## src/rtl/fp_addsub_align_stage_if.sv

```systemverilog
// Purpose: operand/result bundle for the FP add/sub alignment stage (both handshake sides).
// Latency: n/a (wiring only).
// Backpressure: carries in_valid/in_ready upstream and out_valid/out_ready downstream.
//
// Modports:
//   slave  - the alignment stage's view (consumes operands, produces aligned result)
//   master - the surrounding environment's view (pre-align stage + adder)
interface fp_addsub_align_stage_if #(
    parameter int EW = 8,
    parameter int MW = 25
) ();
    // upstream side
    logic          in_valid;
    logic          in_ready;
    logic          Opr;
    logic          Sa;
    logic          Sb;
    logic [EW-1:0] Ea;
    logic [EW-1:0] Eb;
    logic [MW-1:0] Ma;
    logic [MW-1:0] Mb;
    logic [6:0]    InputExc;
    // downstream side
    logic          out_valid;
    logic          out_ready;
    logic [EW-1:0] Emax;
    logic [MW-1:0] Mmax;
    logic [MW-1:0] Mmin;
    logic          Sticky;
    logic          Sout;
    logic          OpEff;
    logic          Swapped;
    logic [6:0]    ExcOut;

    modport slave (
        input  in_valid, Opr, Sa, Sb, Ea, Eb, Ma, Mb, InputExc, out_ready,
        output in_ready, out_valid, Emax, Mmax, Mmin, Sticky, Sout, OpEff, Swapped, ExcOut
    );

    modport master (
        output in_valid, Opr, Sa, Sb, Ea, Eb, Ma, Mb, InputExc, out_ready,
        input  in_ready, out_valid, Emax, Mmax, Mmin, Sticky, Sout, OpEff, Swapped, ExcOut
    );
endinterface

```

## src/rtl/fp_addsub_align_stage.sv

```systemverilog
// Purpose: FP add/sub alignment - stage 1 orders operands by magnitude, stage 2 right-shifts the smaller mantissa.
// Latency: 2 cycles from input transfer to out_valid, 1 result per cycle.
// Backpressure: valid/ready; a stalled output holds both stages, in_ready drops only when both are full.
//
// Ports: clk (rising edge), rst_n (async active-low), io (fp_addsub_align_stage_if.slave):
//   in:  in_valid, Opr, Sa, Sb, Ea, Eb, Ma, Mb, InputExc, out_ready
//   out: in_ready, out_valid, Emax, Mmax, Mmin, Sticky, Sout, OpEff, Swapped, ExcOut
// Build option: define FPADDSUB_ALIGN_STICKY_EN to build the sticky logic; otherwise Sticky is tied to 0.
module fp_addsub_align_stage #(
    parameter int EW = 8,
    parameter int MW = 25
) (
    input  logic                    clk,
    input  logic                    rst_n,
    fp_addsub_align_stage_if.slave  io
);

    // ---------------- handshake ----------------
    logic v1_q, v2_q;
    logic adv1, adv2;

    assign adv2        = ~v2_q | io.out_ready;
    assign adv1        = ~v1_q | adv2;
    assign io.in_ready = adv1;
    assign io.out_valid = v2_q;

    // ---------------- stage 1: magnitude ordering ----------------
    logic          swap_d;
    logic [EW-1:0] elarge_d, esmall_d, d_d;
    logic [MW-1:0] mlarge_d, msmall_d;
    logic          opeff_d, sout_d;

    logic [EW-1:0] elarge1_q, d1_q;
    logic [MW-1:0] mlarge1_q, msmall1_q;
    logic          swap1_q, opeff1_q, sout1_q;
    logic [6:0]    exc1_q;

    always_comb begin
        // Equal exponents fall back to the mantissa compare; full equality keeps A as larger.
        swap_d   = (io.Eb > io.Ea) | ((io.Ea == io.Eb) & (io.Mb > io.Ma));
        elarge_d = swap_d ? io.Eb : io.Ea;
        esmall_d = swap_d ? io.Ea : io.Eb;
        mlarge_d = swap_d ? io.Mb : io.Ma;
        msmall_d = swap_d ? io.Ma : io.Mb;
        d_d      = elarge_d - esmall_d;   // ordering guarantees this never wraps
        opeff_d  = io.Opr ^ io.Sa ^ io.Sb;
        // When B dominates, the result takes B's sign as seen through the operation.
        sout_d   = swap_d ? (io.Sb ^ io.Opr) : io.Sa;
    end

    // ---------------- stage 2: alignment shift ----------------
    logic [MW-1:0] mmin_d;
    logic          sticky_d;

    // A shift amount of MW or more empties the vector, which gives Mmin = 0 without a special case.
    assign mmin_d = msmall1_q >> d1_q;

`ifdef FPADDSUB_ALIGN_STICKY_EN
    logic [MW-1:0] ones_w, lost_mask_w;
    assign ones_w      = {MW{1'b1}};
    // Mask of bit positions below d; saturates to all ones once d >= MW.
    assign lost_mask_w = ~(ones_w << d1_q);
    assign sticky_d    = |(msmall1_q & lost_mask_w);
`else
    assign sticky_d    = 1'b0;
`endif

    logic [EW-1:0] emax2_q;
    logic [MW-1:0] mmax2_q, mmin2_q;
    logic          sticky2_q, sout2_q, opeff2_q, swap2_q;
    logic [6:0]    exc2_q;

    always_ff @(posedge clk or negedge rst_n) begin
        if (!rst_n) begin
            v1_q      <= 1'b0;
            elarge1_q <= '0;
            d1_q      <= '0;
            mlarge1_q <= '0;
            msmall1_q <= '0;
            swap1_q   <= 1'b0;
            opeff1_q  <= 1'b0;
            sout1_q   <= 1'b0;
            exc1_q    <= '0;
        end else if (adv1) begin
            v1_q <= io.in_valid;
            // Data only moves for real operands; bubbles leave the old (don't-care) contents.
            if (io.in_valid) begin
                elarge1_q <= elarge_d;
                d1_q      <= d_d;
                mlarge1_q <= mlarge_d;
                msmall1_q <= msmall_d;
                swap1_q   <= swap_d;
                opeff1_q  <= opeff_d;
                sout1_q   <= sout_d;
                exc1_q    <= io.InputExc;
            end
        end
    end

    always_ff @(posedge clk or negedge rst_n) begin
        if (!rst_n) begin
            v2_q      <= 1'b0;
            emax2_q   <= '0;
            mmax2_q   <= '0;
            mmin2_q   <= '0;
            sticky2_q <= 1'b0;
            sout2_q   <= 1'b0;
            opeff2_q  <= 1'b0;
            swap2_q   <= 1'b0;
            exc2_q    <= '0;
        end else if (adv2) begin
            v2_q <= v1_q;
            if (v1_q) begin
                emax2_q   <= elarge1_q;
                mmax2_q   <= mlarge1_q;
                mmin2_q   <= mmin_d;
                sticky2_q <= sticky_d;
                sout2_q   <= sout1_q;
                opeff2_q  <= opeff1_q;
                swap2_q   <= swap1_q;
                exc2_q    <= exc1_q;
            end
        end
    end

    assign io.Emax    = emax2_q;
    assign io.Mmax    = mmax2_q;
    assign io.Mmin    = mmin2_q;
    assign io.Sticky  = sticky2_q;
    assign io.Sout    = sout2_q;
    assign io.OpEff   = opeff2_q;
    assign io.Swapped = swap2_q;
    assign io.ExcOut  = exc2_q;

endmodule
```

## src/flat_wrapper.sv

```systemverilog
// flat-port wrapper written by rule: the top's interface ports become plain ports
module fp_addsub_align_stage_flat 
#(
    parameter int EW = 8,
    parameter int MW = 25
)
  (clk, rst_n, io_in_valid, io_Opr, io_Sa, io_Sb, io_Ea, io_Eb, io_Ma, io_Mb, io_InputExc, io_out_ready, io_in_ready, io_out_valid, io_Emax, io_Mmax, io_Mmin, io_Sticky, io_Sout, io_OpEff, io_Swapped, io_ExcOut);
  fp_addsub_align_stage_if #(.EW(EW), .MW(MW)) io_i ();
  input  logic clk;
  input  logic rst_n;
  input wire logic [$bits(io_i.in_valid)-1:0] io_in_valid;
  input wire logic [$bits(io_i.Opr)-1:0] io_Opr;
  input wire logic [$bits(io_i.Sa)-1:0] io_Sa;
  input wire logic [$bits(io_i.Sb)-1:0] io_Sb;
  input wire logic [$bits(io_i.Ea)-1:0] io_Ea;
  input wire logic [$bits(io_i.Eb)-1:0] io_Eb;
  input wire logic [$bits(io_i.Ma)-1:0] io_Ma;
  input wire logic [$bits(io_i.Mb)-1:0] io_Mb;
  input wire logic [$bits(io_i.InputExc)-1:0] io_InputExc;
  input wire logic [$bits(io_i.out_ready)-1:0] io_out_ready;
  output wire logic [$bits(io_i.in_ready)-1:0] io_in_ready;
  output wire logic [$bits(io_i.out_valid)-1:0] io_out_valid;
  output wire logic [$bits(io_i.Emax)-1:0] io_Emax;
  output wire logic [$bits(io_i.Mmax)-1:0] io_Mmax;
  output wire logic [$bits(io_i.Mmin)-1:0] io_Mmin;
  output wire logic [$bits(io_i.Sticky)-1:0] io_Sticky;
  output wire logic [$bits(io_i.Sout)-1:0] io_Sout;
  output wire logic [$bits(io_i.OpEff)-1:0] io_OpEff;
  output wire logic [$bits(io_i.Swapped)-1:0] io_Swapped;
  output wire logic [$bits(io_i.ExcOut)-1:0] io_ExcOut;
  assign io_i.in_valid = io_in_valid;
  assign io_i.Opr = io_Opr;
  assign io_i.Sa = io_Sa;
  assign io_i.Sb = io_Sb;
  assign io_i.Ea = io_Ea;
  assign io_i.Eb = io_Eb;
  assign io_i.Ma = io_Ma;
  assign io_i.Mb = io_Mb;
  assign io_i.InputExc = io_InputExc;
  assign io_i.out_ready = io_out_ready;
  assign io_in_ready = io_i.in_ready;
  assign io_out_valid = io_i.out_valid;
  assign io_Emax = io_i.Emax;
  assign io_Mmax = io_i.Mmax;
  assign io_Mmin = io_i.Mmin;
  assign io_Sticky = io_i.Sticky;
  assign io_Sout = io_i.Sout;
  assign io_OpEff = io_i.OpEff;
  assign io_Swapped = io_i.Swapped;
  assign io_ExcOut = io_i.ExcOut;
  fp_addsub_align_stage #(.EW(EW), .MW(MW)) u_core (.clk(clk), .rst_n(rst_n), .io(io_i));
endmodule
```

## config.mk

```make
export PLATFORM = asap7
export DESIGN_NAME = fp_addsub_align_stage_flat
export DESIGN_NICKNAME = d
export VERILOG_FILES = /design/src/rtl/fp_addsub_align_stage_if.sv /design/src/rtl/fp_addsub_align_stage.sv /design/src/flat_wrapper.sv
export SDC_FILE = /design/constraint.sdc
export NUM_CORES = 1
export LEC_CHECK = 0
export BUFFER_PORTS_ARGS = -buffer_cell BUFx2_ASAP7_75t_R
export CAP_MARGIN = 20
export CELL_PAD_IN_SITES_DETAIL_PLACEMENT = 2
export CELL_PAD_IN_SITES_GLOBAL_PLACEMENT = 2
export CORE_MARGIN = 2.5
export CORE_UTILIZATION = 41
export CORNER = TC
export DETAILED_ROUTE_END_ITERATION = 7
export PLACE_DENSITY = 0.88
export RECOVER_POWER = 100
export REMOVE_ABC_BUFFERS = 1
export SLEW_MARGIN = 5
export SYNTH_ARGS = -nofsm -noshare
export SYNTH_HDL_FRONTEND = slang
export SYNTH_SLANG_ARGS = --single-unit
```

## constraint.sdc

```tcl
# times in ps, capacitances in fF
create_clock -name clk -period 685 [get_ports clk]
set_input_delay 137 -clock clk [delete_from_list [all_inputs] [get_ports clk]]
set_output_delay 137 -clock clk [all_outputs]
set_load 1 [all_outputs]
```

**Yosys cells after proc, flatten, opt, wreduce, memory -nomap -nowiden**

Cells that the tools add are included.

- Muxes and demuxes: 5
- Shift operators: 1
- Equal/unequal tests: 1
- Reductions and logical operators: 2
- Add/sub/neg operators: 1
- $lt $le $gt $ge: 2
- Bitwise logic cells: 9

Operators by type and width:

| cell | number |
|---|---|
| two-way mux 25 bit | 2 |
| greater-than comparator 25 bit | 1 |
| >> shifter 25 x 8 -> 25 bit | 1 |
| two-way mux 8 bit | 2 |
| == test 8 bit | 1 |
| greater-than comparator 8 bit | 1 |
| subtractor 8 bit | 1 |
| AND reduction 2 bit | 2 |
| OR 1 bit | 3 |
| bitwise XOR 1 bit | 3 |
| NOT 1 bit | 2 |
| bitwise AND 1 bit | 1 |
| two-way mux 1 bit | 1 |

- Bits of input ports: 80
- Flip-flop bits (word level): 146
- Word-level logic and storage cells: 38
- Output and inout port bits: 71

**Longest topological paths before layout**

Gate-level depths: netlist of the first run.

- Word-level depth: 5
- Depth in mapped cells: 12
- Mapped depth without buffers: 10

**Worst setup path after synthesis of the first run**

Ideal clock, no wire load.

- Path kind: input -> register
- Start point: in io_Eb[3]
- End point: reg u_core.msmall1_q[10]
- Cell stages on the path: 12
- Arrival: 449.0 ps
- Library setup time: 25.8 ps
- Path buffers: 4
- Path slack: 210.1 ps
- Data required time: 659.2 ps
- Path through: BUFx3 > XNOR2x2 > AND2x2 > AND3x1 > OA211x2 > AOI221x1 > BUFx6f > BUFx6f > BUFx4f > NAND2x1 > OA211x2 > AOI21x1

- Word-level cells in the longest chain between the ends: 4
- Elaborated cells on any way between the ends: 5
- Those cells by class: order compare: 1; eq/ne: 1; mux: 1; bitwise: 2

Ends and longest elaborated chain:

| what | RTL line | RTL |
|---|---|---|
| start, declared | flat_wrapper.sv:16 | `input wire logic [$bits(io_i.Eb)-1:0] io_Eb;` |
| parallel branches: the longest is 2 deep, another holds greater-than comparator 8 bit | n/a |  |
| OR 1 bit * | fp_addsub_align_stage.sv:40 | `swap_d = (io.Eb > io.Ea) \| ((io.Ea == io.Eb) & (io.Mb > io.Ma));` |
| two-way mux 25 bit * | fp_addsub_align_stage.sv:44 | `msmall_d = swap_d ? io.Ma : io.Mb;` |
| end signal, assigned | fp_addsub_align_stage.sv:91 | `msmall1_q <= msmall_d;` |
| end, declared | fp_addsub_align_stage.sv:34 | `logic [MW-1:0] mlarge1_q, msmall1_q;` |

Mark *: on every way between the ends.
A chain may end at the register's enable or synchronous reset.

**Worst setup path in the final report of the first run**

- Start point: in io_Mb[15]
- End point: reg u_core.d1_q[4]

- Word-level cells in the longest chain between the ends: 5
- Elaborated cells on any way between the ends: 6
- Those cells by class: add/sub: 1; order compare: 1; mux: 2; bitwise: 2

Ends and longest elaborated chain:

| what | RTL line | RTL |
|---|---|---|
| start, declared | flat_wrapper.sv:18 | `input wire logic [$bits(io_i.Mb)-1:0] io_Mb;` |
| greater-than comparator 25 bit * | fp_addsub_align_stage.sv:40 |  |
| bitwise AND 1 bit * | fp_addsub_align_stage.sv:40 |  |
| OR 1 bit * | fp_addsub_align_stage.sv:40 |  |
| two-way mux 8 bit (on tied branches) | fp_addsub_align_stage.sv:41, fp_addsub_align_stage.sv:42 |  |
| subtractor 8 bit * | fp_addsub_align_stage.sv:45 | `d_d = elarge_d - esmall_d;` |
| end signal, assigned | fp_addsub_align_stage.sv:77 | `d1_q <= '0;` |
| end signal, assigned | fp_addsub_align_stage.sv:89 | `d1_q <= d_d;` |
| end, declared | fp_addsub_align_stage.sv:33 | `logic [EW-1:0] elarge1_q, d1_q;` |

Every way passes the cells marked *; elsewhere a longest branch is shown, timed or not.

==> results.txt, run 1 <==
crit start category: input pin
crit-path cells: BUFx2 > XNOR2x1 > OA211x2 > OA211x2 > AOI221x1 > OA211x2 > AOI221x1 > BUFx2 > AND2x2 > OA21x2 > OR4x1 > OA211x2
Post-CTS Hold Buffers: 0
leakage power: 106.3 nW
Max Clock Freq: 1.967 GHz
Power Dens Cells: 5737 nW/µm²
post-synth cell types: 37
gpl congestion: 0.5401
CTS root buf: BUFx4
Max stage delay on crit path: 67 ps
total overflow reported by the global router: 0
failing checks: slew limit
die area: 540.8 µm²
hpwl dp: 2531 µm
Yosys top cell by area: DFFASRHQNx1
vias in the first global route: 9789
Critical Path Slowest Stage Cell: BUFx2
antenna cell count: 0
Slew Limit Headroom: -41.98%
final worst path period need: 508.3 ps
Die Span X: 23.26 µm
Core Area: 324.3 µm²
Setup violations, final: 0
post-CTS setup buffers: 0
max-cap violation count: 0
Worst-path clk slew: 15 ps
worst-case clock buffer depth: 2
total number of vias: 10.02k
first-pass GRT wire length: 5288 µm
Synth top area share: 40.50%
Rows: 66
WL final: 3421 µm
Via density: 6.971
Design Power: 0.9101 mW
Final Util: 48.92%
CTS resizes: 0
DRC errors left: 0
Crit path top cell by count: OA211x2
outcome: finished with violations
kind of critical path: input pin to flop
largest net degree at the start of global routing: 102
Period Utilization, post-route: 74.20%
CP Capture Type: flop
Initial Util: 42.14%
IO Pins: 151
syn avg cell area: 0.1319 µm²
FF-to-FF setup slack: 215 ps
Skew-Pair Late Insertion Delay: 87 ps
Crit path max-delay family: compound AO/OA/AOI/OAI gates
clock buffer count from CTS: 17
Port Buffer Count: 149
Top FF cell, synth: DFFASRHQNx1
unrepaired setup endpoints after global routing: false
final hold viol count: 0
CP max FO: 30
final hold slack: 57.67 ps
Final nets: 1373
H-tree Lvls: 4
synthesized area: 136.7 µm²
antenna-violating nets left: 0
clock skew: 5.817 ps
worst setup margin: 176.7 ps
Hold Crit Class: flop to flop
Detailed Route Iter0 Violations: 279
Clock Sinks: 146
Die Ht: 23.26 µm
Post-Place Setup Slack: 131.9 ps
routed length per instance: 2.379 µm
CTS tree: built
worst slew pin tran: 454.3 ps
worst vdd ir: 1.647 mV
ranking of synthesized cells by area: DFFASRHQNx1 (40%), NAND2x1 (9.4%), OA211x2 (7.2%)
Worst Path Buf+Inv: 2
Mapped Cells: 1036
critical path required time: 758 ps
Synth async-reset ratio: 100.0%
DR pass1 iterations: 4
total negative slack: 0 ps
Ys Warns: 1
area grow syn2layout: 16.08%
Seq/Total Area, Yosys: 40.50%
Worst EP arrival: 581 ps
max-slew violations: 204
Global Route Usage Sum: 7.600%
post-synthesis register bit count: 146
# fillers: 2198
proportion of layout cells with a drive suffix above 1: 33.15%
-- worst paths after layout --
kind,endpoint,cells after the start,start
max,u_core.d1_q[4]$_DFFE_PN0P_,12,io_Mb[15]
min,u_core.io.Mmin[16]$_DFFE_PN0P_,1,u_core.io.Mmin[16]$_DFFE_PN0P_
max reg2reg,u_core.mlarge1_q[5]$_DFFE_PN0P_,4,u_core.v1_q$_DFFE_PN0P_
min reg2reg,u_core.io.Mmin[16]$_DFFE_PN0P_,1,u_core.io.Mmin[16]$_DFFE_PN0P_
max in group asynchronous,u_core.io.out_valid$_DFFE_PN0P_,2,rst_n
min in group asynchronous,u_core.io.ExcOut[5]$_DFFE_PN0P_,1,rst_n
-- final cells by class --
| class | instances | area (µm²) | share of cell area [%] |
|---|---|---|---|
| multi-input cells | 662 | 68.89 | 43.43 |
| well taps | 132 | 3.849 | 2.426 |
| repair buffers | 161 | 11.85 | 7.472 |
| clock inverters | 9 | 1.035 | 0.6526 |
| inverters | 158 | 6.926 | 4.366 |
| tie cells | 147 | 6.430 | 4.053 |
| clock buffers | 23 | 4.301 | 2.711 |
| flip-flops and latches | 146 | 55.35 | 34.89 |
-- layer usage --
layer	wire length (µm)	track usage [%]	up-vias	part of all wire (%)
M1	-	-	3823	-
M2	1357	17.02	5701	40
M3	1569	14.12	387	46
M4	273	2.775	109	8.0
M5	220	3.411	4	6.4
M6	0	0	0	0
M7	0	0	-	0
-- synth_stat cells (3+ instances only) --
master	count
AND2x2	48
AND3x1	18
AND4x1	3
AO21x1	65
AO22x1	23
AO32x1	14
AOI21x1	64
AOI22x1	4
BUFx2	55
BUFx3	6
BUFx4f	5
DFFASRHQNx1	146
INVx1	157
MAJx2	14
NAND2x1	147
NAND3x1	3
NOR2x1	31
OA211x2	84
OA21x2	59
OA222x2	4
OAI21x1	14
OAI22x1	3
OR2x2	11
OR3x1	22
XNOR2x1	4
XNOR2x2	15
XOR2x2	3
-- sequential cells by signal, summed over array words and instances, names as in the netlist --
signal and count:
u_core.io.Emax 8, u_core.v1_q 1, u_core.elarge1_q 8, u_core.d1_q 8
u_core.io.OpEff 1, u_core.sout1_q 1, u_core.mlarge1_q 25, u_core.io.Swapped 1
u_core.swap1_q 1, u_core.opeff1_q 1, u_core.io.Mmin 25, u_core.io.Mmax 25
u_core.io.ExcOut 7, u_core.io.out_valid 1, u_core.exc1_q 7, u_core.msmall1_q 25
u_core.io.Sout 1
-- through the flow --
| stage | cells | cell area [µm²] |
|---|---|---|
| 6_report | 1438 | 158.6 |
| 5_1_grt | 1438 | 158.6 |
| 4_1_cts | 1436 | 159.0 |
| 3_5_place_dp | 1404 | 153.6 |
| 3_3_place_gp | 1404 | 153.6 |
| 2_1_floorplan | 1113 | 137.6 |
-- power by group --
group	leakage, nW	switching, mW	internal, mW	total [mW]
Sequential	26.2	0.0358	0.286	0.322
Combinational	72.8	0.183	0.162	0.345
Clock	7.31	0.109	0.135	0.243
Total	106	0.328	0.583	0.910
-- logic make-up (layout without fill, tap and decap cells) --
family / count (synthesis) / count (layout) / share of synthesized area, %
AOI/OAI and AO/OA: 339 / 339 / 27.78
xor gates and xnor gates: 22 / 22 / 2.625
adders and majority gates: 14 / 14 / 1.344
buffers and inverters: 226 / 351 / 9.026
DFF: 146 / 146 / 40.50
other: 2 / 147 / 0.06401
and+or+nand+nor: 287 / 287 / 18.66
-- layout by cell type (no fill, tap or decap), types with 4 or more instances in the layout --
master / n
BUFx2: 159
INVx1: 157
NAND2x1: 147
DFFASRHQNx1: 146
TIEHIx1: 146
OA211x2: 84
AO21x1: 65
AOI21x1: 64
OA21x2: 59
AND2x2: 48
NOR2x1: 31
AO22x1: 23
OR3x1: 22
BUFx10: 19
AND3x1: 18
XNOR2x2: 15
OAI21x1: 14
MAJx2: 14
AO32x1: 14
OR2x2: 11
XNOR2x1: 4
OA222x2: 4
AOI22x1: 4
Note: power is estimated with default switching activity, not from simulation.
==> run 2, diff against run 1 <==
CORE_UTILIZATION = 38   (was 41)
PLACE_DENSITY = 0.83   (was 0.88)
clock period = 490 ps   (was 685 ps; I/O delays follow)
==> run 2 against run 1 <==
The flow still finishes with violations (slew limit). Non-clock buffer count is 14 higher. Final area is 0.94% higher. Via count is 1.2% higher. Clock power is 40% higher.
==> results.txt, run 2 (synthesis gave the netlist of run 1 again) <==
outcome: finished with violations
failing checks: slew limit
Post-Place Setup Slack: 2.072 ps (-129.9 ps)
routed length per instance: 2.366 µm (-0.55%)
Detailed Route Iter0 Violations: 288 (+3.2%)
leakage power: 108.2 nW (+1.8%)
Hold Crit Class: input pin to flop
Max stage delay on crit path: 53 ps (-14 ps)
unrepaired setup endpoints after global routing: false
worst slew pin tran: 377.9 ps (-76.44 ps)
hold path depth: 2 (+1)
Crit path top cell by count: BUFx2
first-pass GRT wire length: 5364 µm (+1.4%)
Core Area: 352.1 µm² (+8.6%)
total overflow reported by the global router: 0 (unchanged)
die area: 574.2 µm² (+6.2%)
Global Route Usage Sum: 7.180% (-0.42 points)
final worst path period need: 442.0 ps
Slew Limit Headroom: -18.09% (+24 points)
Rows: 69 (+4.5%)
hpwl dp: 2683 µm (+6.0%)
commonest non-fill, non-tap cell in the layout: BUFx2
total number of vias: 10.15k (+1.2%)
Setup violations, final: 0 (unchanged)
crit-path cells: BUFx2 > XNOR2x1 > OA211x2 > OA211x2 > NAND3x1 > AO211x2 > AOI221x1 > BUFx2 > BUFx2 > NAND3x1 > OA21x2 > XOR2x2 > OA21x2
IO Pins: 151 (unchanged)
Worst-path clk slew: 15 ps (about the same)
final hold viol count: 0 (unchanged)
Final nets: 1387 (+1.0%)
DRC errors left: 0 (unchanged)
vias in the first global route: 9834 (+0.46%)
Die Ht: 23.96 µm (+3.0%)
Post-CTS Hold Buffers: 0 (unchanged)
kind of critical path: input pin to flop
post-CTS setup buffers: 0 (unchanged)
Via density: 6.963 (-0.11%)
clock buffer count from CTS: 17 (unchanged)
Worst R2R Path Depth: 10 (+6)
clock skew: 5.746 ps (-0.07058 ps)
worst vdd ir: 2.615 mV (+59%)
Crit path max-delay family: compound AO/OA/AOI/OAI gates
DR pass1 iterations: 4 (unchanged)
worst-case clock buffer depth: 2 (unchanged)
proportion of layout cells with a drive suffix above 1: 33.81% (+0.66 points)
Critical Path Slowest Stage Cell: BUFx2
Final Util: 45.47% (-3.4 points)
WP depth: 13 (+1)
area grow syn2layout: 17.17%
antenna cell count: 0 (unchanged)
WL final: 3447 µm (+0.76%)
max-cap violation count: 0 (unchanged)
Die Span X: 23.96 µm (+3.0%)
H-tree Lvls: 4 (unchanged)
Worst Path Buf+Inv: 3 (+1)
critical path required time: 551 ps (-207 ps)
Port Buffer Count: 149 (unchanged)
Power Dens Cells: 7968 nW/µm² (+39%)
most frequent cells in the layout: BUFx2 (164), INVx1 (157), NAND2x1 (147)
largest net degree at the start of global routing: 75 (-26%)
Skew-Pair Late Insertion Delay: 87 ps (about the same)
CTS tree: built
gpl congestion: 0.5608 (+3.8%)
Initial Util: 38.81% (-3.3 points)
CP Capture Type: flop
crit start category: input pin
CP max FO: 19 (-37%)
final hold slack: 25.87 ps (-31.80 ps)
worst setup margin: 47.96 ps (-128.8 ps)
CTS root buf: BUFx4
antenna-violating nets left: 0 (unchanged)
Period Utilization, post-route: 90.21%
Worst EP arrival: 503 ps (-78 ps)
Max Clock Freq: 2.262 GHz
max-slew violations: 75 (-63%)
Clock Sinks: 146 (unchanged)
CTS resizes: 0 (unchanged)
==> run 2: layer usage <==
| metal | global-route usage (%) | routed length [µm] | vias up |
|---|---|---|---|
| M1 | - | - | 3852 |
| M2 | 15.69 | 1398 | 5790 |
| M3 | 13.30 | 1567 | 377 |
| M4 | 3.117 | 266 | 114 |
| M5 | 3.206 | 213 | 8 |
| M6 | 0 | 0 | 4 |
| M7 | 0 | 1 | - |
==> run 2: worst paths after layout <==
check	from	endpoint	slack, ps
setup reg to reg	u_core.d1_q[0]$_DFFE_PN0P_	u_core.io.Mmin[8]$_DFFE_PN0P_	75
hold / removal	io_out_ready	u_core.io.out_valid$_DFFE_PN0P_	26
min in group asynchronous	rst_n	u_core.io.OpEff$_DFFE_PN0P_	69
hold reg to reg	u_core.io.Mmin[16]$_DFFE_PN0P_	u_core.io.Mmin[16]$_DFFE_PN0P_	59
setup / recovery	io_Mb[16]	u_core.d1_q[1]$_DFFE_PN0P_	48
max in group asynchronous	rst_n	u_core.msmall1_q[14]$_DFFE_PN0P_	210
==> run 2: per-stage QoR <==
step                cells  TNS [ps]  power [mW]  area [µm²]
global route         1457         0       1.329       160.1
global placement     1426         0      0.9429       155.5
detailed placement   1426         0      0.9512       155.5
finish               1457         0       1.276       160.1
CTS                  1457         0       1.292       160.7
floorplan            1113    -41448      0.8336       137.6
==> run 2: report_power, final <==
group          switching (mW)  total (mW)  internal (mW)
clock network           0.142       0.339          0.196
logic                   0.254       0.483          0.228
registers              0.0542       0.454          0.400
total                   0.451        1.28          0.825
==> run 2: final cells by class <==
cell class	instances	area (µm²)
fill	2341	192.0
multi-input combinational	662	68.89
sequential	146	55.35
timing repair buffer	175	13.36
inverter	158	6.926
tie	147	6.430
clock buffer	25	4.622
tap	138	4.024
clock inverter	6	0.5249
==> run 2: worst register-to-register path: cells and delay by family, from the launching register on <==
family / cells / stage delay [ps]
and+or+nand+nor: 4 / 84
DFF: 1 / 103
AOI/OAI and AO/OA: 5 / 129
buffers and inverters: 1 / 79
==> run 3, diff against run 2 <==
--- a/config.mk
+++ b/config.mk
@@ -15,2 +15,3 @@
 export DETAILED_ROUTE_END_ITERATION = 7
+export GPL_ROUTABILITY_DRIVEN = 0
 export PLACE_DENSITY = 0.83
==> constraint.sdc (replaced) <==
# times in ps, capacitances in fF
create_clock -name clk -period 490 [get_ports clk]
set_input_delay 49 -clock clk [delete_from_list [all_inputs] [get_ports clk]]
set_output_delay 49 -clock clk [all_outputs]
set_load 0.5 [all_outputs]
==> run 3 against run 2 <==
The flow now finishes without violations. Critical path depth is 2 lower. Sequential power barely moved. Global-route usage grew 0.068 points.
==> results.txt, run 3 (synthesis gave the netlist of run 1 again) <==
outcome: complete, no violations
Period Utilization, post-route: 85.41% (-4.8 points)
final hold viol count: 0 (unchanged)
area grow syn2layout: 17.89%
WL final: 3465 µm (+0.52%)
vias in the first global route: 9940 (+1.1%)
Max stage delay on crit path: 72 ps (+19 ps)
die area: 574.2 µm² (unchanged)
reg2reg end: u_core.io.Mmin[8]$_DFFE_PN0P_
routed length per instance: 2.359 µm (-0.30%)
M3 Track Usage GR: 13.47% (+0.17 points)
Core Area: 352.1 µm² (unchanged)
max-cap violation count: 0 (unchanged)
M4 GRT Util: 3.170% (+0.053 points)
proportion of layout cells with a drive suffix above 1: 34.41% (+0.60 points)
Worst EP arrival: 484 ps (-19 ps)
Via density: 6.916 (-0.67%)
dpl cells: 1418 (-0.56%)
Worst-path clk slew: 16 ps (about the same)
CTS resizes: 0 (unchanged)
Design Power: 1.289 mW (+1.1%)
unrepaired setup endpoints after global routing: false
Skew-Pair Late Insertion Delay: 86 ps (about the same)
Final nets: 1398 (+0.79%)
Power Dens Cells: 8003 nW/µm² (+0.44%)
Detailed Route Iter0 Violations: 296 (+2.8%)
first-pass GRT wire length: 5407 µm (+0.80%)
Worst Path Buf+Inv: 2 (-1)
antenna-violating nets left: 0 (unchanged)
Crit path max-delay family: buffers and inverters
worst setup margin: 71.51 ps (+23.55 ps)
DR pass1 iterations: 4 (unchanged)
total number of vias: 10.16k (+0.15%)
kind of critical path: flop to flop
Initial Util: 38.81% (unchanged)
Clock Sinks: 146 (unchanged)
CP Capture Type: flop
total overflow reported by the global router: 0 (unchanged)
Reg2Reg Launch Point: u_core.d1_q[0]$_DFFE_PN0P_
Port Buffer Count: 149 (unchanged)
Hold Crit Class: input pin to flop
hpwl dp: 2653 µm (-1.1%)
hold path depth: 4 (+2)
DRC errors left: 0 (unchanged)
FF-to-FF setup slack: 72 ps (-4 ps)
CTS root buf: BUFx4
Global Route Usage Sum: 7.249% (+0.068 points)
Rows: 69 (unchanged)
crit path to: u_core.io.Mmin[8]$_DFFE_PN0P_
crit-path cells: BUFx2 > INVx1 > AO21x1 > OR3x1 > AND2x2 > NAND2x1 > OAI21x1 > NAND2x1 > OA21x2 > OA21x2 > AO21x1
critical path required time: 556 ps (+5 ps)
worst slew pin tran: 296.0 ps (-81.91 ps)
clock skew: 5.141 ps (-0.6051 ps)
Die Span X: 23.96 µm (unchanged)
leakage power: 109.2 nW (+0.91%)
Non-Filler Instances: 1469 (+0.82%)
Post-DP Area: 154.6 µm² (-0.60%)
max-slew violations: 0 (-100%)
Post-Place Setup Slack: 45.17 ps (+43.10 ps)
final hold slack: 6.925 ps (-18.95 ps)
Die Ht: 23.96 µm (unchanged)
worst vdd ir: 2.738 mV (+4.7%)
most frequent cells in the layout: BUFx2 (177), INVx1 (157), NAND2x1 (147)
WP depth: 11 (-2)
antenna cell count: 0 (unchanged)
Max Clock Freq: 2.390 GHz (+5.6%)
Worst R2R Path Depth: 11 (+1)
Setup violations, final: 0 (unchanged)
Slew Limit Headroom: 7.507% (+26 points)
crit start category: flop
H-tree Lvls: 4 (unchanged)
worst-case clock buffer depth: 2 (unchanged)
GRT busiest layer: M2
Worst Setup SP: u_core.d1_q[0]$_DFFE_PN0P_
clock buffer count from CTS: 17 (unchanged)
Critical Path Slowest Stage Cell: INVx1
CP max FO: 25 (+6)
final worst path period need: 418.5 ps (-23.55 ps)
CTS tree: built
finished layout cell area: 161.1 µm² (+0.62%)
largest net degree at the start of global routing: 66 (-12%)
Global Route M2 Usage: 15.71% (+0.021 points)
commonest non-fill, non-tap cell in the layout: BUFx2
IO Pins: 151 (unchanged)
run 3: cell types whose count changed in the layout (fill, tap and decap cells not counted), moves of 2 or more:
| cell | delta |
|---|---|
| BUFx6f | +2 |
| BUFx8 | +2 |
| BUFx2 | +13 |
| BUFx3 | -5 |
| BUFx10 | +2 |
run 3: area by class of cell:
| cell class | instances | area [µm²] |
|---|---|---|
| clock buffers | 27 | 5.234 |
| clock inverters | 5 | 0.3937 |
| fillers | 2403 | 191.0 |
| inverters | 158 | 6.926 |
| multi-input cells | 662 | 68.89 |
| flip-flops and latches | 146 | 55.35 |
| well taps | 138 | 4.024 |
| tie cells | 147 | 6.430 |
| repair buffers | 186 | 13.87 |
run 3: metal layers:
metal	up-vias	wire (µm)	part of all wire, %
M7	-	0	0
M6	0	0	0
M5	6	223	6.4
M4	124	280	8.1
M3	383	1575	45
M2	5773	1384	40
M1	3874	-	-
run 3: how the worst min path moves through the flow:
stage,startpoint,end
3_3_place_gp,u_core.io.Mmin[16]$_DFFE_PN0P_,u_core.io.Mmin[16]$_DFFE_PN0P_
2_1_floorplan,rst_n,u_core.d1_q[0]$_DFFE_PN0P_
3_5_place_dp,u_core.io.Mmin[16]$_DFFE_PN0P_,u_core.io.Mmin[16]$_DFFE_PN0P_
4_1_cts,io_Ma[3],u_core.msmall1_q[3]$_DFFE_PN0P_
5_1_grt,io_Ma[3],u_core.msmall1_q[3]$_DFFE_PN0P_
6_report,io_Ma[3],u_core.msmall1_q[3]$_DFFE_PN0P_
run 3: per-stage QoR:
stage | setup TNS (ps) | utilization, %
after global routing | 0 | 45.76
after CTS | 0 | 45.88
after floorplan | -37002 | -
after global placement | 0 | 43.91
after detailed placement | 0 | 43.91
final | 0 | 45.76
run 3: power breakdown:
| part | internal [mW] | switching (mW) |
|---|---|---|
| registers | 0.400 | 0.0506 |
| clock network | 0.221 | 0.140 |
| logic | 0.227 | 0.251 |
| total | 0.849 | 0.441 |
run 3: timing repair:
item                      CTS  global route
hold buffers               18             1
setup buffers               0             0
hold endpoints to repair   55             1
run 3: worst min-delay path, cell delays in order:
cell and delay (ps):
BUFx2 17, NAND2x1 10, OA211x2 23, AOI21x1 8
